## config.mk

```make
export PLATFORM = ihp-sg13g2
export DESIGN_NAME = alu
export DESIGN_NICKNAME = d
export VERILOG_FILES = /design/src/rtl/alu_pkg.sv /design/src/rtl/alu_comb.sv /design/src/rtl/alu.sv
export SDC_FILE = /design/constraint.sdc
export NUM_CORES = 1
export LEC_CHECK = 0
export BUFFER_PORTS_ARGS = -buffer_cell sg13g2_buf_2
export CAP_MARGIN = 20
export CORE_ASPECT_RATIO = 0.8
export CORE_MARGIN = 22
export CORE_UTILIZATION = 40
export DETAILED_ROUTE_END_ITERATION = 16
export GPL_TIMING_DRIVEN = 1
export PLACE_DENSITY = 0.71
export SLEW_MARGIN = 10
export SYNTH_ARGS = -nofsm -noshare
export SYNTH_HDL_FRONTEND = slang
export SYNTH_SLANG_ARGS = --single-unit
```

## constraint.sdc

```tcl
create_clock -name clk -period 2.3 [get_ports clk]
set_input_delay 0.23 -clock clk [delete_from_list [all_inputs] [get_ports clk]]
set_output_delay 0.23 -clock clk [all_outputs]
set_load 0.1 [all_outputs]
```

## src/rtl/alu_pkg.sv

```systemverilog
// Shared definitions for the Hack-style ALU: default width, control word layout and op codes.
// Optional carry/overflow outputs are enabled with the ALU_CARRY_EN macro.
package alu_pkg;

    localparam int ALU_WIDTH = 16;

    typedef struct packed {
        logic zx;
        logic nx;
        logic zy;
        logic ny;
        logic f;
        logic no;
    } alu_ctrl_t;

    localparam alu_ctrl_t ALU_ZERO  = 6'b101010;
    localparam alu_ctrl_t ALU_ONE   = 6'b111111;
    localparam alu_ctrl_t ALU_NEG1  = 6'b111010;
    localparam alu_ctrl_t ALU_X     = 6'b001100;
    localparam alu_ctrl_t ALU_Y     = 6'b110000;
    localparam alu_ctrl_t ALU_NOTX  = 6'b001101;
    localparam alu_ctrl_t ALU_NOTY  = 6'b110001;
    localparam alu_ctrl_t ALU_NEGX  = 6'b001111;
    localparam alu_ctrl_t ALU_NEGY  = 6'b110011;
    localparam alu_ctrl_t ALU_XP1   = 6'b011111;
    localparam alu_ctrl_t ALU_YP1   = 6'b110111;
    localparam alu_ctrl_t ALU_XM1   = 6'b001110;
    localparam alu_ctrl_t ALU_YM1   = 6'b110010;
    localparam alu_ctrl_t ALU_XPY   = 6'b000010;
    localparam alu_ctrl_t ALU_XMY   = 6'b010011;
    localparam alu_ctrl_t ALU_YMX   = 6'b000111;
    localparam alu_ctrl_t ALU_XANDY = 6'b000000;
    localparam alu_ctrl_t ALU_XORY  = 6'b010101;

endpackage

```

## src/rtl/alu_comb.sv

```systemverilog
// Purely combinational Hack ALU core: operand conditioning, add/and, result negation and flags.
// Carry and signed-overflow outputs exist only when ALU_CARRY_EN is defined.
module alu_comb
    import alu_pkg::*;
#(
    parameter int WIDTH = ALU_WIDTH
) (
    input  logic [WIDTH-1:0] x,
    input  logic [WIDTH-1:0] y,
    input  alu_ctrl_t        ctrl,
    output logic [WIDTH-1:0] res,
    output logic             zr,
    output logic             ng
`ifdef ALU_CARRY_EN
    ,
    output logic             carry,
    output logic             ov
`endif
);

    logic [WIDTH-1:0] xa, xb, ya, yb, sum, r;

    assign xa = ctrl.zx ? '0 : x;
    assign xb = ctrl.nx ? ~xa : xa;
    assign ya = ctrl.zy ? '0 : y;
    assign yb = ctrl.ny ? ~ya : ya;

`ifdef ALU_CARRY_EN
    // One extra adder bit exposes the carry-out; overflow compares operand and sum signs.
    logic [WIDTH:0] sumWide;
    assign sumWide = {1'b0, xb} + {1'b0, yb};
    assign sum     = sumWide[WIDTH-1:0];
    assign carry   = ctrl.f & sumWide[WIDTH];
    assign ov      = ctrl.f & (xb[WIDTH-1] == yb[WIDTH-1]) & (sum[WIDTH-1] != xb[WIDTH-1]);
`else
    assign sum = xb + yb;
`endif

    assign r   = ctrl.f ? sum : (xb & yb);
    assign res = ctrl.no ? ~r : r;
    assign zr  = (res == '0);
    assign ng  = res[WIDTH-1];

endmodule

```

## src/rtl/alu.sv

```systemverilog
// Registered Hack ALU: one-cycle latency, results captured only when in_valid is high.
// Define ALU_CARRY_EN to add registered carry and ov outputs.
module alu
    import alu_pkg::*;
#(
    parameter int WIDTH = ALU_WIDTH
) (
    input  logic             clk,
    input  logic             rst_n,
    input  logic             in_valid,
    input  logic [WIDTH-1:0] x,
    input  logic [WIDTH-1:0] y,
    input  logic             zx,
    input  logic             nx,
    input  logic             zy,
    input  logic             ny,
    input  logic             f,
    input  logic             no,
    output logic [WIDTH-1:0] out,
    output logic             zr,
    output logic             ng,
    output logic             out_valid
`ifdef ALU_CARRY_EN
    ,
    output logic             carry,
    output logic             ov
`endif
);

    alu_ctrl_t        ctrl;
    logic [WIDTH-1:0] resComb;
    logic             zrComb, ngComb;

    assign ctrl = '{zx: zx, nx: nx, zy: zy, ny: ny, f: f, no: no};

`ifdef ALU_CARRY_EN
    logic carryComb, ovComb;

    alu_comb #(.WIDTH(WIDTH)) core (
        .x     (x),
        .y     (y),
        .ctrl  (ctrl),
        .res   (resComb),
        .zr    (zrComb),
        .ng    (ngComb),
        .carry (carryComb),
        .ov    (ovComb)
    );

    always_ff @(posedge clk or negedge rst_n) begin
        if (!rst_n) begin
            carry <= 1'b0;
            ov    <= 1'b0;
        end else if (in_valid) begin
            carry <= carryComb;
            ov    <= ovComb;
        end
    end
`else
    alu_comb #(.WIDTH(WIDTH)) core (
        .x    (x),
        .y    (y),
        .ctrl (ctrl),
        .res  (resComb),
        .zr   (zrComb),
        .ng   (ngComb)
    );
`endif

    // Reset value reflects a zero result, so zr starts high.
    always_ff @(posedge clk or negedge rst_n) begin
        if (!rst_n) begin
            out       <= '0;
            zr        <= 1'b1;
            ng        <= 1'b0;
            out_valid <= 1'b0;
        end else begin
            out_valid <= in_valid;
            if (in_valid) begin
                out <= resComb;
                zr  <= zrComb;
                ng  <= ngComb;
            end
        end
    end

endmodule

```

==> results of run 1 <==
cells by family (layout without fill, tap and decap cells):
kind of cell,Yosys count,count (layout),synth area share [%]
AO/OA/AOI/OAI,72,72,14.8
AND/OR/NAND/NOR,174,174,31.8
flip-flops,18,18,17.3
multiplexers,18,18,6.41
buffers and inverters,38,191,11.1
XOR/XNOR,65,65,18.5
sequential cells by signal (all words and copies together) (netlist names):
register,cells
zr,1
out,16
out_valid,1
metrics by stage:
stage | worst slack (ps) | utilization (%) | instances | area (um2)
after detailed placement | -130 | 47.7 | 521 | 5890
final | 110 | 49.9 | 538 | 6170
after CTS | 62.7 | 48.4 | 528 | 5980
after floorplan | 24.6 | - | 385 | 5090
after global placement | -90.5 | 47.7 | 521 | 5890
after global routing | -27.8 | 49.9 | 538 | 6170
Yosys cell counts, drive strengths merged:
master,count
nor3,11
nand4,6
and4,3
a22oi,9
and2,18
or3,3
and3,2
nand3,15
nor2b,27
nand3b,1
nand2,24
a21oi,19
mux2,18
or2,11
dfrbpq,18
nor4,8
nand2b,13
xor2,20
buf,25
a221oi,10
o21ai,30
xnor2,45
inv,12
or4,4
nor2,28
dlygate4sd1,1
a21o,4
final timing paths:
kind / startpoint / end / cells after the start
max: nx / zr / 16
min: in_valid / out_valid / 1
max reg2reg: out[12] / out[12] / 2
min reg2reg: out[12] / out[12] / 2
max in group asynchronous: rst_n / out[3] / 2
min in group asynchronous: rst_n / out[8] / 1
power breakdown:
| group | internal, mW | total, mW | switching [mW] |
|---|---|---|---|
| Combinational | 0.359 | 0.993 | 0.634 |
| Sequential | 0.520 | 0.545 | 0.0250 |
| Clock | 0.0823 | 0.153 | 0.0703 |
| Total | 0.961 | 1.69 | 0.729 |
metal layers:
layer	wire (um)	track usage, %
Metal2	5210	12.2
Metal3	5390	10.2
Metal4	116	0
Metal5	0	0
final cells by class:
cell class | count | area, um2
clock buffers | 5 | 72.6
clock inverters | 2 | 10.9
fillers | 757 | 6190
inverters | 12 | 67.1
multi-input cells | 329 | 3670
flip-flops and latches | 18 | 882
repair buffers | 172 | 1460
critical path, cell delays in order:
cell,delay (ps)
buf_16,50
buf_2,90
buf_4,130
xnor2_1,150
nand3_1,120
and4_1,150
buf_1,90
o21ai_1,110
or3_1,100
nand3_1,110
or4_1,220
mux2_1,130
nor4_1,180
nand4_1,150
nor4_1,140
a22oi_1,80
what timing repair did:
item | in CTS | in global routing
setup buffers | 0 | 10
resized for setup | 0 | 15
setup endpoints to repair | 0 | 6
endpoints found under the hold margin | 0 | 0
==> impl_metrics.toml, run 1 <==
[timing]
fin_hold_ws_ps = 182
timing.final.crit_period_ps = 2190
setup_violations = 0
fin_setup_tns_ps = 0
period_share_pct = 95.2
final_max_slew_viol_count = 0
max_freq_ghz = 0.457
clock_skew_ps = 0
rsz0062_at_grt = "yes"
drv_fanout = 0
relSlewSlack_pct = 91.0
hold_viol_final = 0
worst_pin_slew_ps = 225

[synthesis]
syn_nets = 426
avgSynthCellArea_um2 = 13.2
synth.area.top_cells = "dfrbpq_1 17%, xnor2_1 13%, mux2_1 6.4%, xor2_1 5.7%, o21ai_1 5.3%"
yosys.area.top_type_share_pct = 17.3
syn-cell-area_mm2 = 0.00509
yosysWarnings = 1
synth_cell_types = 41
synthCells = 385
ys_seq_elements = 18
synth-seq-area-share_pct = 17.3
synth_top_cell_by_area = "dfrbpq_1"

[die]
start_util_pct = 41.2
die_h_um = 145
num_tap_cells = 0
die_w_um = 170
row_count = 26
die_area_mm2 = 0.0247
ioPinCount = 60
core_mm2 = 0.0124

[power_and_ir_drop]
max-vdd-ir-drop_mv = 7.14
powerDensity_mw_per_mm2 = 274
power_mw = 1.69
leakage_nw = 419

[clock_network]
clkTransAtPathRegs_ps = 40
cts-root-buf = "buf_4"
cts_sinks = 18
cts_buffers = 5
hold_buffers = 0
clockBufferDepth = 2
h-tree-depth = 2
cts_tree = "done"
clk_latency_ps = 180

[setup_path]
crit_path_max_fanout = 8
crit_path_end_kind = "flop"
startpoint_type = "primary input"
critPathKind = "primary input to flop"
required_ps = 2360
arrival_ps = 2250
r2r_setup_slack_ps = 1880

[routing]
drc = 0
wirelength_mm = 10.7
antenna_left = 0
wl_per_cell_um = 19.9
first_pass_iters = 4
via_per_inst = 5.54
drtIter0Drc = 121
via_count = 2981

[global_route]
grt_pass1_vias = 3077
grt_pass1_wl_mm = 16.8
antenna_found_initial = 0
grt_usage_pct = 5.57
grt_overflow_total = 0
grt_max_degree = 9

[run_status]
outcome = "finished, final reports clean"

[place]
place_hpwl_mm = 9.15
portBuffers = 59
gp_congestion = 0.513

[finish]
mostFrequentLayoutCell = "buf_1"
drive_above_1_share_pct = 18.2
syn_to_final_growth_pct = 21.0
antenna_cells = 0
final_cell_mix = "100 x buf_1, 68 x buf_2, 45 x xnor2_1"
fin_nets = 579

[flow_run]
cap_violations = 0

[hold_path]
hp-class = "primary input to flop"
Note: power is estimated with default switching activity, not from simulation.
==> run 2: changes to the inputs <==
--- a/config.mk
+++ b/config.mk
@@ -5,6 +5,7 @@
 export SDC_FILE = /design/constraint.sdc
 export NUM_CORES = 1
 export LEC_CHECK = 0
+export ABC_AREA = 1
 export BUFFER_PORTS_ARGS = -buffer_cell sg13g2_buf_2
 export CAP_MARGIN = 20
 export CORE_ASPECT_RATIO = 0.8
@@ -12,7 +13,7 @@
 export CORE_UTILIZATION = 40
 export DETAILED_ROUTE_END_ITERATION = 16
 export GPL_TIMING_DRIVEN = 1
-export PLACE_DENSITY = 0.71
+export PLACE_DENSITY = 0.74
 export SLEW_MARGIN = 10
 export SYNTH_ARGS = -nofsm -noshare
 export SYNTH_HDL_FRONTEND = slang
==> impl_metrics.toml, run 2 <==
[power_and_ir_drop]
sw_frac_of_total_pct = 42.7
combPwrFrac_pct = 50.2
p_seq_share_pct = 38.9
max-vdd-ir-drop_mv = 3.94
power_mw = 1.38
powerDensity_mw_per_mm2 = 325
switching_power_uw = 590
leakage_nw = 303
p_clk_share_pct = 10.9
p_int_uw = 792

[global_route]
antenna_found_initial = 0
grt_max_degree = 9
grt_overflow_total = 0
grt_pass1_vias = 2009
grt_pass1_wl_mm = 11.6
grt_usage_pct = 5.30

[die]
num_tap_cells = 0
start_util_pct = 41.0
die_w_um = 150
die_h_um = 129
row_count = 22
die_area_mm2 = 0.0194
ioPinCount = 60
core_mm2 = 0.00882

[synthesis]
yosysWarnings = 1
synth_comb_area_leader = "simple AND/OR/NAND/NOR gates"
synth_cell_types = 23
avgSynthCellArea_um2 = 11.9
muxShareOfSynthArea_pct = 3.01
synth-seq-area-share_pct = 24.4
synth-compound-area-share_pct = 7.73
yosys.area.top_type_share_pct = 24.4
synthMostInstantiatedCell = "nand2_1"
ys.flop_type = "dfrbpq_1"
yosys-top-cells-count = "75 x nand2_1, 56 x xnor2_1, 27 x inv_1, 27 x nor2_1, 19 x nand3_1"
syn-cell-area_mm2 = 0.00361
syn_nets = 344
synthXorXnorAreaFrac_pct = 23.3
synth.area.top_cells = "dfrbpq_1 24%, xnor2_1 22%, nand2_1 15%, nor2_1 5.4%, nand3_1 4.8%"
synthSimpleGateAreaFrac_pct = 33.4
synth_top_cell_by_area = "dfrbpq_1"
synthCells = 303
ys_seq_elements = 18

[finish]
top_regs = "out x16, out_valid x1, zr x1"
multiInputGateArea_mm2 = 0.00244
largest_reg_flops = 16
antenna_cells = 0
mostFrequentLayoutCell = "nand2_1"
top_register = "out"
n_fill_cell = 558
syn_to_final_growth_pct = 17.8
instances_no_fill = 374
final_cell_mix = "75 x nand2_1, 59 x buf_2, 56 x xnor2_1"
seq_area_um2 = 882
fin_nets = 415
drive_above_1_share_pct = 23.0

[timing]
max_freq_ghz = 0.522
relSlewSlack_pct = 90.1
fin_setup_tns_ps = 0
worst_pin_slew_ps = 249
fin_hold_ws_ps = 199
hold_viol_final = 0
rsz0062_at_grt = "no"
clock_skew_ps = 0
period_share_pct = 83.3
timing.final.crit_period_ps = 1920
final_max_slew_viol_count = 0
fin_ws_ps = 383
drv_fanout = 0
setup_violations = 0

[clock_network]
cts-root-buf = "buf_4"
cts_resized = 0
cts_tree = "done"
clockBufferDepth = 2
hold_buffers = 0
clk_latency_ps = 180
cts_sinks = 18
cts_setup_buffers = 0
cts_buffers = 5
clkTransAtPathRegs_ps = 40
h-tree-depth = 2

[routing]
drc = 0
via_per_inst = 5.05
antenna_left = 0
wirelength_mm = 7.38
first_pass_iters = 4
wl_per_cell_um = 19.7
drtIter0Drc = 78
via_count = 1887

[place]
place_ws_ps = 206
portBuffers = 59
gp_congestion = 0.537
dp.cells = 367
place_hpwl_mm = 6.49

[setup_path]
critPathKind = "primary input to flop"
startpoint_type = "primary input"
required_ps = 2370
arrival_ps = 1990
crit_path_max_fanout = 8
crit_path_end_kind = "flop"

[run_status]
outcome = "finished, final reports clean"

[flow_run]
cap_violations = 0

[hold_path]
hp-class = "primary input to flop"
run 2: changes by cell type after synthesis, moves of 8 or more:
cell,change
nand2_2,+14
xor2_1,-18
inv_1,+16
and2_1,-17
a22oi_1,-8
o21ai_1,-19
nor2b_1,-19
nand2b_1,-13
a221oi_1,-10
nor3_1,-9
mux2_1,-12
xnor2_1,+11
nand2_1,+51
run 2: path summary, 6_finish.rpt:
path	start	to	slack (ps)	cells after the start
hold / removal	in_valid	out_valid	200	1
setup reg to reg	zr	zr	1860	3
hold reg to reg	out[13]	out[13]	300	2
setup / recovery	nx	zr	380	21
min in group asynchronous	rst_n	out[15]	250	1
max in group asynchronous	rst_n	out[1]	1540	3
run 2: critical path, cell delays in order:
cell	delay, ps
buf_2	120
buf_1	250
xnor2_1	140
nand2_1	70
nand2_1	80
nor3_1	110
nand3_1	140
nand3_1	90
nand2_2	60
nand2_2	40
nand2_2	50
nand2_2	40
nand2_2	50
nand2_1	40
nand2_2	60
nand2_1	50
xnor2_1	100
nor2b_1	70
nand3_1	90
nor2b_1	60
nor2b_1	30
run 2: metal layers:
metal | up-vias | GRT usage [%] | wire [um]
Metal5 | - | 0 | 0
Metal4 | 0 | 0 | 43
Metal3 | 13 | 9.90 | 3900
Metal2 | 786 | 11.5 | 3430
Metal1 | 1088 | - | -
run 2: power groups by stage:
| stage | sequential (mW) | combinational, mW | clock [mW] |
|---|---|---|---|
| final | 0.538 | 0.694 | 0.151 |
| after CTS | 0.539 | 0.700 | 0.157 |
| after detailed placement | 0.543 | 0.699 | 0 |
| after global routing | 0.544 | 0.746 | 0.166 |
| after global placement | 0.543 | 0.691 | 0 |
| after floorplan | 0.805 | 0.284 | 0 |
run 2: area by class of cell:
type                       instances  area share (%)
multi-input combinational        243            57.2
sequential                        18            20.7
clock buffer                       5            1.70
timing repair buffer              75            15.3
inverter                          31            4.81
clock inverter                     2           0.256
run 2: logic make-up (layout without fill, tap and decap cells):
logic type             count (synthesis)  count (layout)
multiplexers                           6               6
buffers and inverters                 42             113
flip-flops                            18              18
AND/OR/NAND/NOR                      149             149
XOR/XNOR                              58              58
AO/OA/AOI/OAI                         30              30
run 2: metrics by stage:
step | cell area [um2] | utilization, %
6_report | 4260 | 48.3
5_1_grt | 4260 | 48.3
4_1_cts | 4260 | 48.3
3_5_place_dp | 4170 | 47.3
3_3_place_gp | 4170 | 47.3
2_1_floorplan | 3610 | -
==> run 3: changes to the inputs <==
--- a/config.mk
+++ b/config.mk
@@ -13,7 +13,7 @@
 export CORE_UTILIZATION = 40
 export DETAILED_ROUTE_END_ITERATION = 16
 export GPL_TIMING_DRIVEN = 1
-export PLACE_DENSITY = 0.74
+export PLACE_DENSITY = 0.71
 export SLEW_MARGIN = 10
 export SYNTH_ARGS = -nofsm -noshare
 export SYNTH_HDL_FRONTEND = slang
==> constraint.sdc (replaced) <==
create_clock -name clk -period 2 [get_ports clk]
set_input_delay 0.2 -clock clk [delete_from_list [all_inputs] [get_ports clk]]
set_output_delay 0.2 -clock clk [all_outputs]
set_load 0.1 [all_outputs]
==> impl_metrics.toml, run 3 (synthesized netlist as in run 2, its figures left out) <==
[run_status]
outcome = "finished, final reports clean"

[die]
num_tap_cells = 0
die_w_um = 150
row_count = 22
core_mm2 = 0.00882
start_util_pct = 41.0
die_h_um = 129
ioPinCount = 60
die_area_mm2 = 0.0194

[setup_path]
max_stage_delay_ps = 160
cp_slowest_cell = "xnor2_1"
critPathBufInv = 2
crit_path_max_fanout = 7
startpoint_type = "primary input"
worstPathCellList = "buf_2 > inv_8 > nand3_1 > nand2_1 > nand2_1 > a21oi_2 > o21ai_1 > nand2_1 > nand2_1 > nand3_1 > nand3_1 > nand2_2 > nand3_1 > xnor2_1 > nor3_2 > nand2_1 > nor2_1 > nor2b_1 > nand3_1 > nor2b_1 > nor2b_1"
r2r-start = "zr"
crit_path_end_kind = "flop"
worstSetupStartpoint = "zy"
required_ps = 2070
arrival_ps = 1860
crit_family = "simple AND/OR/NAND/NOR gates"
critPathKind = "primary input to flop"

[global_route]
grt_usage_pct = 5.32
grt_overflow_total = 0
grt_pass1_vias = 2127
grt_max_degree = 9
grt_pass1_wl_mm = 11.9
antenna_found_initial = 0

[clock_network]
clockBufferDepth = 2
hold_buffers = 0
cts_buffers = 5
clk_latency_ps = 180
cts_tree = "done"
cts_sinks = 18
cts-root-buf = "buf_4"
clkTransAtPathRegs_ps = 40
h-tree-depth = 2

[place]
portBuffers = 59
dp.cells = 371
place_hpwl_mm = 6.49
gp_congestion = 0.549

[finish]
syn_to_final_growth_pct = 20.6
antenna_cells = 0
mostFrequentLayoutCell = "nand2_1"
final_cell_mix = "73 x nand2_1, 63 x buf_2, 56 x xnor2_1"
drive_above_1_share_pct = 25.0
instances_no_fill = 384
largest_reg_flops = 16
fin_nets = 425
top_register = "out"
top_regs = "out x16, out_valid x1, zr x1"

[routing]
first_pass_iters = 4
wl_per_cell_um = 19.3
wirelength_mm = 7.43
via_count = 1957
drc = 0
drtIter0Drc = 66
via_per_inst = 5.10
antenna_left = 0

[timing]
final_max_slew_viol_count = 0
relSlewSlack_pct = 91.1
fin_hold_ws_ps = 152
worst_pin_slew_ps = 222
clock_skew_ps = 0
max_freq_ghz = 0.558
timing.final.crit_period_ps = 1790
period_share_pct = 89.5
drv_fanout = 0
hold_viol_final = 0
setup_violations = 0

[flow_run]
cap_violations = 0

[hold_path]
hp-class = "primary input to flop"
holdCritStartpoint = "in_valid"

[power_and_ir_drop]
max-vdd-ir-drop_mv = 14.6
leakage_nw = 295
powerDensity_mw_per_mm2 = 370
==> run 3: report_power, final <==
group	total, mW	switching (mW)	internal (mW)
Clock	0.174	0.0793	0.0947
Combinational	0.818	0.579	0.239
Sequential	0.620	0.0288	0.591
==> run 3: stage by stage <==
stage               TNS, ps  setup slack, ps  cell area (um2)  power (mW)  utilization (%)
floorplan                 0              301             3610        1.25                -
detailed placement    -22.1            -22.1             4210        1.43             47.7
CTS                       0              172             4290        1.61             48.7
finish                    0              209             4360        1.61             49.4
global route          -12.4            -12.4             4360        1.70             49.4
global placement          0             14.6             4210        1.42             47.7
==> run 3: layout make-up <==
type | instances | area (um2)
Inverter | 31 | 209
Fill cell | 580 | 4460
Multi-Input combinational cell | 243 | 2450
Clock inverter | 2 | 10.9
Sequential cell | 18 | 882
Clock buffer | 5 | 72.6
Timing Repair Buffer | 85 | 731
==> run 3: what timing repair did <==
action,in CTS,in global routing
resized for setup,0,7
setup buffers,0,6
setup endpoints to repair,0,1
==> run 3: final timing paths <==
| path | to | slack (ps) | cells after the start |
|---|---|---|---|
| min in group asynchronous | out[0] | 220 | 1 |
| worst max register to register | zr | 1550 | 3 |
| worst min register to register | out[13] | 300 | 2 |
| worst max-delay path | zr | 210 | 21 |
| max in group asynchronous | out[8] | 1270 | 3 |
| worst min-delay path | out_valid | 150 | 1 |
==> run 3: metal layers <==
metal   up-vias  global-route usage, %  wire [um]
Metal1     1110                      -          -
Metal2      835                   10.5       3170
Metal3       12                   10.7       4180
Metal4        0                      0         79
Metal5        -                      0          0
